<file path="src/rtl/fp16_rdiv_seq.sv">
// Sequential FP16 divider: 12-step restoring mantissa division, one normalise step,
// truncating result, flush-to-zero on subnormals, no NaN output.
module fp16_rdiv_seq (
  input  logic        clk,
  input  logic        rst,
  input  logic [15:0] arg_0,
  input  logic [15:0] arg_1,
  input  logic        req_valid,
  output logic        req_ready,
  output logic [15:0] ret_0,
  output logic        ret_valid,
  input  logic        ret_ready
);

  // Handshake: a request transfers on a rising edge with req_valid && req_ready;
  // a result transfers on a rising edge with ret_valid && ret_ready. Neither
  // ready/valid is combinationally dependent on the other side.
  typedef enum logic [1:0] {IDLE, DIV, NORM, DONE} state_t;

  state_t      state;
  logic        sign;
  logic [4:0]  e0, e1;
  logic [10:0] m0, m1;
  logic [11:0] r, q;
  logic [3:0]  cnt;

  logic        acc_sign;
  logic [4:0]  acc_e0, acc_e1;
  logic        r_ge;
  logic [11:0] r_sub;
  logic signed [6:0] e_base, e_n;
  logic [9:0]  frac;

  always_comb begin
    acc_sign = arg_0[15] ^ arg_1[15];
    acc_e0   = arg_0[14:10];
    acc_e1   = arg_1[14:10];
    r_ge     = (r >= {1'b0, m1});
    r_sub    = r_ge ? (r - {1'b0, m1}) : r;
    e_base   = $signed({2'b00, e0}) - $signed({2'b00, e1}) + 7'sd15;
    // A quotient below 1.0 needs one more shift, costing one exponent step.
    e_n      = q[11] ? e_base : (e_base - 7'sd1);
    frac     = q[11] ? q[10:1] : q[9:0];
  end

  always_ff @(posedge clk) begin
    if (rst) begin
      state     <= IDLE;
      req_ready <= 1'b1;
      ret_valid <= 1'b0;
      ret_0     <= 16'h0000;
      sign      <= 1'b0;
      e0        <= 5'd0;
      e1        <= 5'd0;
      m0        <= 11'd0;
      m1        <= 11'd0;
      r         <= 12'd0;
      q         <= 12'd0;
      cnt       <= 4'd0;
    end else begin
      case (state)
        IDLE: begin
          if (req_valid) begin
            sign      <= acc_sign;
            e0        <= acc_e0;
            e1        <= acc_e1;
            m0        <= {1'b1, arg_0[9:0]};
            m1        <= {1'b1, arg_1[9:0]};
            req_ready <= 1'b0;
            if (acc_e1 == 5'd0 || acc_e0 == 5'd31) begin
              ret_0     <= {acc_sign, 5'h1F, 10'h000};
              ret_valid <= 1'b1;
              state     <= DONE;
            end else if (acc_e0 == 5'd0 || acc_e1 == 5'd31) begin
              ret_0     <= {acc_sign, 15'h0000};
              ret_valid <= 1'b1;
              state     <= DONE;
            end else begin
              r     <= {1'b0, 1'b1, arg_0[9:0]};
              q     <= 12'd0;
              cnt   <= 4'd0;
              state <= DIV;
            end
          end
        end
        DIV: begin
          // r_sub < m1 < 2^11, so the bit shifted out is always zero.
          q   <= {q[10:0], r_ge};
          r   <= {r_sub[10:0], 1'b0};
          cnt <= cnt + 4'd1;
          if (cnt == 4'd11) state <= NORM;
        end
        NORM: begin
          if (e_n >= 7'sd31)     ret_0 <= {sign, 5'h1F, 10'h000};
          else if (e_n <= 7'sd0) ret_0 <= {sign, 15'h0000};
          else                   ret_0 <= {sign, e_n[4:0], frac};
          ret_valid <= 1'b1;
          state     <= DONE;
        end
        DONE: begin
          if (ret_ready) begin
            ret_valid <= 1'b0;
            req_ready <= 1'b1;
            state     <= IDLE;
          end
        end
        default: state <= IDLE;
      endcase
    end
  end

endmodule

</file>
<file path="config.mk">
export PLATFORM = ihp-sg13g2
export DESIGN_NAME = fp16_rdiv_seq
export DESIGN_NICKNAME = d
export VERILOG_FILES = /design/src/rtl/fp16_rdiv_seq.sv
export SDC_FILE = /design/constraint.sdc
export NUM_CORES = 1
export LEC_CHECK = 0
export ABC_AREA = 0
export BUFFER_PORTS_ARGS = -buffer_cell sg13g2_buf_4
export CAP_MARGIN = 0
export CORE_AREA = 20 20 141 144
export DETAILED_ROUTE_END_ITERATION = 6
export DIE_AREA = 0 0 161 164
export PLACE_DENSITY_LB_ADDON = 0.1
export SLEW_MARGIN = 25
export SYNTH_ARGS = -nofsm -noshare
export SYNTH_HDL_FRONTEND = slang
export SYNTH_SLANG_ARGS = --single-unit
</file>
<file path="constraint.sdc">
create_clock -name clk -period 1.74 [get_ports clk]
set_input_delay 0.261 -clock clk [delete_from_list [all_inputs] [get_ports clk]]
set_output_delay 0.261 -clock clk [all_outputs]
set_load 0.01 [all_outputs]
</file>
; Word-level counts from Yosys, hierarchy flattened
; Index checks and enable logic that the tools add are counted.
[op_classes]
n_addsub = 5
mul = 0
n_div = 0
n_lt_le_gt_ge = 3
n_eq_ne = 12
shifts = 0
mux = 35
bitwise_logic = 1
reduce_logical = 15
[ops]
columns = cell, n
row1 = $mux W12, 6
row2 = $mux W16, 3
row3 = $pmux W12 S2, 2
row4 = $pmux W16 S2, 1
row5 = $mux W15, 2
row6 = $ge A12 B11 Y1, 1
row7 = $mux W4, 3
row8 = $mux W11, 1
row9 = $sub A11 B11 Y11, 1
row10 = $eq A5 B5 Y1 const B, 2
row11 = $logic_not A5 Y1, 2
row12 = $mux W10, 1
row13 = $mux W2, 5
row14 = $ne A2 B2 Y1 const B, 5
row15 = $reduce_and A3 Y1, 3
row16 = $pmux W2 S4, 1
row17 = $pmux W4 S2, 1
row18 = $reduce_and A4 Y1, 2
row19 = $add A6 B5 Y7 const B, 1
row20 = $ge A7 B6 Y1 const B, 1
row21 = $le A7 B1 Y1 const B, 1
row22 = $mux W7, 1
row23 = $sub A7 B2 Y7 const B, 1
row24 = $mux W1, 6
row25 = 14 further kinds, 18
[totals]
reg_bits = 70
latch_bits = 0
ram_bits = 0
mem_bits_ro = 0
output_inout_bits = 18
mem_count = 0

; Longest topological paths before layout
; Gate-level depths: netlist of run 1.
[logic_depth]
ltp_word = 8
depth_mapped = 11

; Worst setup path after synthesis of run 1
; Ideal clock, no wire load.
[synth_path]
path_type = flip-flop to flip-flop
start = register e0[3]
end = register ret_0[0]
setup_ps = 118
arrival_ps = 1411
slack_ps = 211
stages_incl_launch_ff = 10
n_path_buf = 1
period_less_slack_ps = 1529
path_cell_list = dfrbpq_1 > xnor2_1 > or4_1 > a21oi_1 > o21ai_1 > buf_4 > a22oi_1 > or4_1 > nor3_2 > a21o_1
[synth_between]
elab_chain_len = 8
[synth_lines]
columns = item, line_no
row1 = start: declaration, 22  ; logic [4:0] e0, e1;
row2 = start signal: assignment, 53  ; e0 <= 5'd0;
row3 = start signal: assignment, 65  ; e0 <= acc_e0;
row4 = $sub A5 B5 Y6 *, 40  ; e_base = $signed({2'b00, e0}) - $signed({2'b00, e1}) + 7'sd15;
row5 = $add A6 B5 Y7 *, 40
row6 = $sub A7 B2 Y7, 42  ; e_n = q[11] ? e_base : (e_base - 7'sd1);
row7 = $mux W7 *, 42
row8 = $le A7 B1 Y1, 95  ; else if (e_n <= 7'sd0) ret_0 <= {sign, 15'h0000};
row9 = $mux W15, 95
row10 = $mux W15 *, 94  ; if (e_n >= 7'sd31) ret_0 <= {sign, 5'h1F, 10'h000};
row11 = $pmux W16 S2 *, 61  ; case (state)
row12 = end signal: assignment, 94
row13 = end signal: assignment, 95
row14 = end signal: assignment, 96  ; else ret_0 <= {sign, e_n[4:0], frac};
row15 = end: declaration, 10  ; output logic [15:0] ret_0,
; Every way passes the cells marked *; elsewhere a longest branch is shown, timed or not.
; A chain may end at the register's enable or synchronous reset.

; Worst setup path after layout of run 1
[layout_path]
start = register e0[0]
end = register ret_0[8]
; Same word-level chain as after synthesis.

==> run metrics, run 1 <==
most common cell after layout, fill and taps aside nand2_1; xor and xnor area share after synthesis 3.03%; outcome finished with violations; TritonCTS Buffers 17; Initial Util 59.2%; Area Growth Syn to Fin 21.4%; cell taking the most area after synthesis dfrbpq_1; CP Launch Point e0[0]; fin nets between 800 and 900; Metal3 WL 7.49 mm; Clock transition at path regs 0.03 ns; Remaining Overflow, GRT 0; Int Pwr 3320 uW; routability congestion estimate about 0.53; die height 164 um; Max IR drop VDD 5.96 mV; Flop pwr share 54.7%; setup ws final 0.0867 ns; DR pass1 iterations 4; synthesized flop and latch total 70; WS Path Type flip-flop to flip-flop; Max clock buf depth 2; R2R Path Start e0[0]; Metal2 wire length about 9.0 mm; max-fanout violation count 1; DR WL/cell 22.2 um; PD cells 410 nW/um^2; Via Count 4691; final-report setup violation count 0; layout cell share with drive strength beyond 1 about an eighth; Switching Share 22.7%; Final min period 1.65 ns; row cnt 32; Cell variety after synth 39; Port Buffer Count 53; initial antenna violation count 0; first-pass GRT wire length 27.5 mm; switching pwr 975 uW; fin crit share a little over nine tenths; Fin. Hold Viols 0; worst min path class input pin to flip-flop; clock skew between 0.005 and 0.006 ns; Die Wd 161 um; vias in the first global route 4522; multiplexer share of the synthesized area about 3.4%; CTS hold repair buffers 0; largest family of logic cells by synthesized area simple AND/OR/NAND/NOR gates; reg2reg path depth 11; Tap Count 0; most frequent cells in the layout 80 x nand2_1, 78 x a21oi_1, 70 x tiehi; vias per cell 6.01; TritonCTS clock tree done; crit-path max FO 8; pre-CTS WS between 0.03 and 0.04 ns; final WL approximately 17 mm; Max-Cap Viols 0; Post-Synthesis Cell Area about 8600 sq um; Compound-Gate Fraction of Synth Area 19.9%; Crit path arrival time 1.87 ns; full die area 26400 sq um; Logic pwr share 17.7%; worst endpoint required time about 2.0 ns; Top Ports 54; worst reg2reg setup slack 0.09 ns; Top Layer Used Metal5; WL Metal4 around 830 um; failing checks max-fanout violations; Inst Count DP 742; Worst Setup EP ret_0[8]; synth top area cells dfrbpq_1 40%, a21oi_1 8.6%, nand2_1 6.7%; pin count of the biggest net entering global routing 17; # DRC 0; Rel. slew slack 85.9%; post-synthesis simple-gate area fraction 26.3%; FMAX roughly 0.60 GHz; cell area after layout 10500 sq um; H-tree Lvls 4; post-DP HPWL 13.6 mm; # fillers 711; synth warn 1; dpl cell area 9880 sq um; Worst setup SP type flip-flop; clock network power share 27.6%; Initial DRC Count 280; Slew @ Worst Pin 0.354 ns; Avg Inst Size Synth about 14 sq um; leakage power 0.310 uW; post-synthesis sequential area ratio 39.7%; number of clock sinks 70; fin. max-slew vios 0; Antenna Nets Post-Route 0; share of the synthesized area in the top cell type 39.7%; Top FF cell, synth dfrbpq_1; worst-case hold slack 0.0866 ns; non-filler cells, final 781; Clk Latency, worst-skew pair 0.33 ns; ant diodes 0; RR Endpoint ret_0[8]; CP Capture Type flip-flop; GRT Total Usage 8.94%; core area 14600 sq um; Mapped Cells 606; CTS root buffer buf_4
-- power by group through the flow --
stage	sequential, uW	combinational, uW	clock (uW)
2_1_floorplan	2340	546	0
3_3_place_gp	2360	703	0
3_5_place_dp	2370	721	0
4_1_cts	2350	725	1200
5_1_grt	2360	839	1270
6_report	2350	760	1180
-- state kept, by name, summed over array words and instances, names as in the netlist --
| register | count |
|---|---|
| cnt | 4 |
| e0 | 5 |
| e1 | 5 |
| m1 | 11 |
| q | 12 |
| r | 12 |
| req_ready | 1 |
| ret_0 | 16 |
| ret_valid | 1 |
| sign | 1 |
| state | 2 |
-- layer usage --
metal	vias up	global-route usage, %
Metal1	2441	-
Metal4	2	0.211
Metal5	-	0
Metal3	151	13.6
Metal2	2097	23.2
-- how the worst min path moves through the flow --
stage	startpoint	to	slack, ns	depth (start not counted)
finish	rst	ret_0[10]	0.09	2
global route	rst	ret_0[10]	0.06	2
CTS	rst	ret_0[10]	0.07	2
detailed placement	ret_0[10]	ret_0[10]	0.30	2
global placement	ret_0[11]	ret_0[11]	0.30	2
floorplan	cnt[3]	cnt[3]	0.28	2
-- layout make-up --
type / instances / area, sq um / area share (%)
clock buffer: 17 / 392 / 3.74
inverter: 30 / 163 / 1.56
clock inverter: 10 / 54.4 / 0.520
timing repair buffer: 128 / 1350 / 12.9
sequential: 70 / 3430 / 32.8
multi-input combinational: 456 / 4580 / 43.7
tie: 70 / 508 / 4.85
-- worst max-delay path, stage by stage, from the launching register on --
cell and delay, ns:
dfrbpq_2 0.20, nand2b_2 0.16, or4_1 0.23, a21oi_2 0.08, o21ai_1 0.12, buf_1 0.11, buf_1 0.09, a21oi_2 0.08
nor4_2 0.07, nor3_2 0.17, buf_8 0.13, a21o_1 0.10
-- cell usage after synthesis (7+ instances only) --
| master | instances |
|---|---|
| a21o_1 | 15 |
| a21oi_1 | 82 |
| a221oi_1 | 24 |
| and2_1 | 18 |
| buf_1 | 36 |
| buf_4 | 7 |
| dfrbpq_1 | 70 |
| inv_1 | 30 |
| mux2_1 | 15 |
| nand2_1 | 80 |
| nand2b_1 | 20 |
| nand3_1 | 28 |
| nand4_1 | 8 |
| nor2_1 | 29 |
| nor2b_1 | 27 |
| nor3_1 | 9 |
| nor4_1 | 7 |
| o21ai_1 | 36 |
| xnor2_1 | 15 |
-- logic make-up after synthesis --
logic type / after synthesis
simple gates: 256
xor+xnor: 18
mux: 16
flops: 70
other cells: 1
compound gates: 166
buf+inv: 79
-- through the flow --
step | setup TNS (ns) | power (uW) | util [%]
final | 0 | 4290 | 71.9
after global routing | -0.115 | 4460 | 71.9
after CTS | 0 | 4280 | 70.9
after detailed placement | 0 | 3090 | 67.8
after global placement | 0 | 3070 | 67.8
after floorplan | 0 | 2880 | -
-- timing repair --
| action | in CTS | in global routing |
|---|---|---|
| setup buffers | 0 | 12 |
| hold endpoints to repair | 0 | 0 |
| resized for setup | 0 | 10 |
| setup endpoints to repair | 0 | 24 |
No activity file was read; power rests on OpenSTA's default activity.
==> inputs of run 2 (changes only) <==
- ABC_AREA: 0 -> 1
- CORE_AREA: 20 20 141 144 -> 20 20 134 137
- DIE_AREA: 0 0 161 164 -> 0 0 154 157
==> run metrics, run 2 <==
DR WL/cell 21.8 um; unrepaired setup endpoints after global routing true; vias in the first global route 3942; full die area 24200 sq um; DR pass1 iterations 5; Max-Cap Viols 0; biggest regs ret_0: 16 flops, q: 12 flops, r: 12 flops; Worst setup SP type flip-flop; post-synthesis sequential area ratio 46.3%; number of clock sinks 70; fin crit share 106%; ant diodes 0; synthesized flop and latch total 70; Inst Count DP 668; clock skew 0.00351 ns; TritonCTS clock tree done; synth warn 1; most common cell after layout, fill and taps aside tiehi; leakage power about 0.26 uW; Initial DRC Count 260; pre-CTS WS -0.120 ns; Multi-input gate area 3510 sq um; post-DP HPWL 11.7 mm; FMAX between 0.5 and 0.6 GHz; # DRC 0; TritonCTS Buffers 17; GRT Total Usage 8.78%; outcome finished with violations; Slew @ Worst Pin 0.277 ns; Clock transition at path regs approximately 0.030 ns; Cell variety after synth 30; max-fanout violation count 1; synth top area cells dfrbpq_1 46%, a21oi_1 8.6%, o21ai_1 7.7%; failing checks max-fanout violations, negative setup slack; Largest Register ret_0; Area Growth Syn to Fin 30.9%; Crit path arrival time 2.06 ns; initial antenna violation count 0; share of the synthesized area in the top cell type a little under half; FF/Latch Area 3440 sq um; routability congestion estimate 0.510; Top FF cell, synth dfrbpq_1; WS Path Type flip-flop to flip-flop; pin count of the biggest net entering global routing 17; fin. max-slew vios 0; CP Capture Type flip-flop; Post-Synthesis Cell Area 7410 sq um; Clk Latency, worst-skew pair 0.33 ns; Remaining Overflow, GRT 0; Final min period 1.85 ns; commonest cells in the netlist 70 x a21oi_1, 70 x dfrbpq_1, 63 x o21ai_1; fin nets 745; vias per cell 5.67; Antenna Nets Post-Route 0; first-pass GRT wire length 24.3 mm; cell taking the most area after synthesis dfrbpq_1; non-filler cells, final 717; CTS root buffer buf_4; Via Count 4063; Initial Util a little under three fifths; layout cell share with drive strength beyond 1 19.7%; Max clock buf depth 2; # fillers 577; Port Buffer Count 53; Tap Count 0; PD cells 658 nW/um^2; final WL about 16 mm; setup ws final -0.107 ns; Top Ports 54; Fin. Hold Viols 0; die height 157 um; row cnt 30; Avg Inst Size Synth between 10 and 15 sq um; crit-path max FO 8; most frequent cells in the layout 70 x tiehi, 67 x inv_1, 65 x dfrbpq_1; Rel. slew slack 88.9%; Mapped Cells 521; core area 12900 sq um; worst endpoint required time 1.95 ns; Die Wd roughly 150 um; H-tree Lvls 4; worst min path class input pin to flip-flop; CTS hold repair buffers 0; max reg flops 16; final-report setup violation count 13; Max IR drop VDD a little over 9 mV
[run 2: worst max-delay path, stage by stage (launching register included)]
cell and delay (ns):
dfrbpq_2 0.19, xor2_1 0.12, nor2_1 0.06, a21oi_2 0.09
nor2b_2 0.05, a21oi_2 0.09, nor2b_2 0.05, a21oi_2 0.07
xnor2_1 0.18, inv_1 0.08, nor2_2 0.08, inv_2 0.04
nand3_1 0.08, nand3_1 0.19, inv_4 0.06, buf_8 0.08
nand3_1 0.12, a21oi_2 0.09
[run 2: worst paths after layout]
path                            startpoint         to  slack (ns)  depth (start not counted)
worst max-delay path                 e0[1]   ret_0[2]       -0.11                         17
worst min-delay path                   rst     cnt[3]         0.1                          2
worst max register to register       e0[1]   ret_0[2]       -0.11                         17
worst min register to register   ret_valid  ret_valid        0.30                          2
[run 2: logic make-up (layout without fill, tap and decap cells)]
| group | Yosys count | count (layout) | synth area share (%) |
|---|---|---|---|
| buffers and inverters | 89 | 216 | 7.64 |
| other | 1 | 70 | 0.0980 |
| and+or+nand+nor | 164 | 164 | 18.1 |
| xor gates and xnor gates | 27 | 27 | 5.29 |
| DFF | 70 | 70 | 46.3 |
| AOI/OAI and AO/OA | 170 | 170 | 22.6 |
[run 2: layer usage]
layer | global-route usage [%] | vias up | routed length [um] | part of all wire, %
Metal1 | - | 2108 | - | -
Metal2 | 24.4 | 1795 | 8760 | 56
Metal3 | 12.2 | 160 | 6060 | 39
Metal4 | 0.273 | 0 | 841 | 5.4
Metal5 | 0 | - | 0 | 0
[run 2: where the power goes]
part | total [uW] | internal [uW] | switching, uW
sequential | 2630 | 2500 | 130
combinational | 2570 | 1180 | 1390
clock | 1180 | 710 | 472
total | 6380 | 4390 | 1990
[run 2: final cells by class]
class	instances	share of cell area [%]
multi-input cells	361	36.2
flip-flops and latches	70	35.4
repair buffers	128	15.0
tie cells	70	5.24
clock buffers	17	4.04
inverters	61	3.53
clock inverters	10	0.561
[run 2: repair_timing]
item | in CTS | in global routing
pin swaps | 15 | 22
gates resized for setup | 3 | 44
hold endpoints to repair | 0 | 0
setup buffers | 11 | 15
setup endpoints to repair | 13 | 27
[run 2: metrics by stage]
| step | cell area (sq um) | hold WS (ns) | util [%] | setup TNS [ns] | total power, uW |
|---|---|---|---|---|---|
| finish | 9700 | 0.0961 | 75.2 | -1.03 | 6380 |
| global route | 9700 | 0.0792 | 75.2 | -3.85 | 6700 |
| CTS | 9420 | 0.0833 | 73.0 | -0.741 | 5930 |
| detailed placement | 8880 | 0.294 | 68.9 | -1.00 | 4690 |
| global placement | 8880 | 0.280 | 68.9 | -0.000882 | 4600 |
| floorplan | 7910 | 0.269 | - | 0 | 4010 |
==> inputs of run 3 (changes only) <==
- CORE_AREA: 20 20 134 137 -> 20 20 122 150
- DIE_AREA: 0 0 154 157 -> 0 0 142 170
==> run metrics, run 3 (synthesized netlist as in run 2, its figures left out) <==
outcome finished with violations; failing checks max-fanout violations, negative setup slack; pin count of the biggest net entering global routing 17; Clk Latency, worst-skew pair 0.34 ns; leakage power 0.244 uW; Power Total 6510 uW; unrepaired setup endpoints after global routing true; CP Launch Point e1[1]; TritonCTS clock tree done; Inst Count DP 674; biggest regs ret_0: 16 flops, q: 12 flops, r: 12 flops; Final min period 1.76 ns; final-report setup violation count 10; # DRC 0; routability congestion estimate between 0.4 and 0.5; Tap Count 0; PD cells 661 nW/um^2; clock skew 0.0117 ns; Via Count between 4000 and 5000; die height 170 um; Crit path arrival time 1.97 ns; Final TNS setup -0.0971 ns; initial antenna violation count 0; fin. max-slew vios 0; post-DP HPWL 11.4 mm; Worst Setup EP ret_0[4]; reg2reg path depth 17; FMAX between 0.5 and 0.6 GHz; crit-path max FO 8; DR pass1 iterations 4; Worst setup SP type flip-flop; post-route core utilization about 78%; full die area 24100 sq um; final WL roughly 15 mm; Max clock buf depth 2; Slew @ Worst Pin 0.256 ns; number of clock sinks 70; Max IR drop VDD 16.8 mV; Antenna Nets Post-Route 0; most frequent cells in the layout 72 x buf_1, 70 x tiehi, 68 x inv_1; CP Capture Type flip-flop; hold path start rst; WS Path Type flip-flop to flip-flop; Top Ports 54; worst endpoint required time between 1.5 and 2 ns; Initial DRC Count between 300 and 400; Die Wd about 140 um; ant diodes 0; R2R Path Start e1[1]; Area Growth Syn to Fin 33.0%; vias in the first global route 3876; most common cell after layout, fill and taps aside buf_1; Rel. slew slack approximately 90%; worst min path class input pin to flip-flop; # fillers 559; TritonCTS Buffers 17; setup ws final -0.0247 ns; first-pass GRT wire length 24.1 mm; Fin. Hold Viols 0; Largest Register ret_0; non-filler cells, final 728; core area between 10000 and 15000 sq um; pre-CTS WS -0.0529 ns; fin crit share 101%; worst reg2reg setup slack -0.02 ns; RR Endpoint ret_0[4]; row cnt 33; Port Buffer Count 53; Max-Cap Viols 0; DR WL/cell just over 20 um; Clock transition at path regs around 0.04 ns; max reg flops 16; fin nets about 760; Initial Util 58.4%; GRT Total Usage 8.87%; CTS root buffer buf_4; H-tree Lvls 4; max-fanout violation count 1; vias per cell 5.50; Remaining Overflow, GRT 0; layout cell share with drive strength beyond 1 20.9%
-- run 3: worst max-delay path, stage by stage (launching register included) --
cell and delay (ns):
dfrbpq_2 0.19, xor2_1 0.12, nor2_1 0.07, a21oi_2 0.08
nor2b_2 0.04, a21oi_2 0.08, nor2b_2 0.05, a21oi_2 0.08
xnor2_1 0.10, buf_2 0.11, buf_2 0.09, xnor2_1 0.08
nand3_1 0.06, nand3_1 0.17, inv_4 0.06, buf_8 0.08
nand3_1 0.09, a21oi_2 0.08
-- run 3: power breakdown --
| part | internal, uW | total, uW | switching, uW |
|---|---|---|---|
| Combinational | 1300 | 2700 | 1410 |
| Sequential | 2500 | 2630 | 132 |
| Clock | 710 | 1170 | 464 |
| Total | 4510 | 6510 | 2000 |
-- run 3: metal layers --
layer | wire (um) | share of wire, % | vias up | track usage, %
Metal5 | 8 | 0.053 | - | 0
Metal3 | 5280 | 35 | 146 | 11.1
Metal1 | - | - | 2134 | -
Metal4 | 863 | 5.7 | 2 | 0.154
Metal2 | 8930 | 59 | 1725 | 26.0
-- run 3: final cells by class --
cell class	instances	area, sq um	area share (%)
repair buffers	139	1560	15.8
clock buffers	17	392	3.98
clock inverters	10	54.4	0.552
multi-input cells	361	3560	36.1
flip-flops and latches	70	3440	34.9
tie cells	70	508	5.16
inverters	61	341	3.46
-- run 3: worst min path at each step --
stage                end  slack (ns)  cells after the start
2_1_floorplan       sign        0.27                      2
3_3_place_gp   ret_valid        0.28                      2
3_5_place_dp        sign        0.30                      2
4_1_cts         state[0]        0.07                      2
5_1_grt         state[0]        0.05                      2
6_report        state[0]        0.08                      2
-- run 3: stage by stage --
stage	hold WS (ns)	area [sq um]
after floorplan	0.269	7910
after detailed placement	0.299	8940
after global placement	0.284	8940
final	0.0810	9850
after CTS	0.0670	9590
after global routing	0.0499	9850
-- run 3: timing repair --
item                       4_1_cts  5_1_grt
pin swaps                        6       24
gates cloned                     0        0
resized for setup               11       43
setup buffers                   23       11
setup endpoints to repair       15       27
hold buffers                     0        0
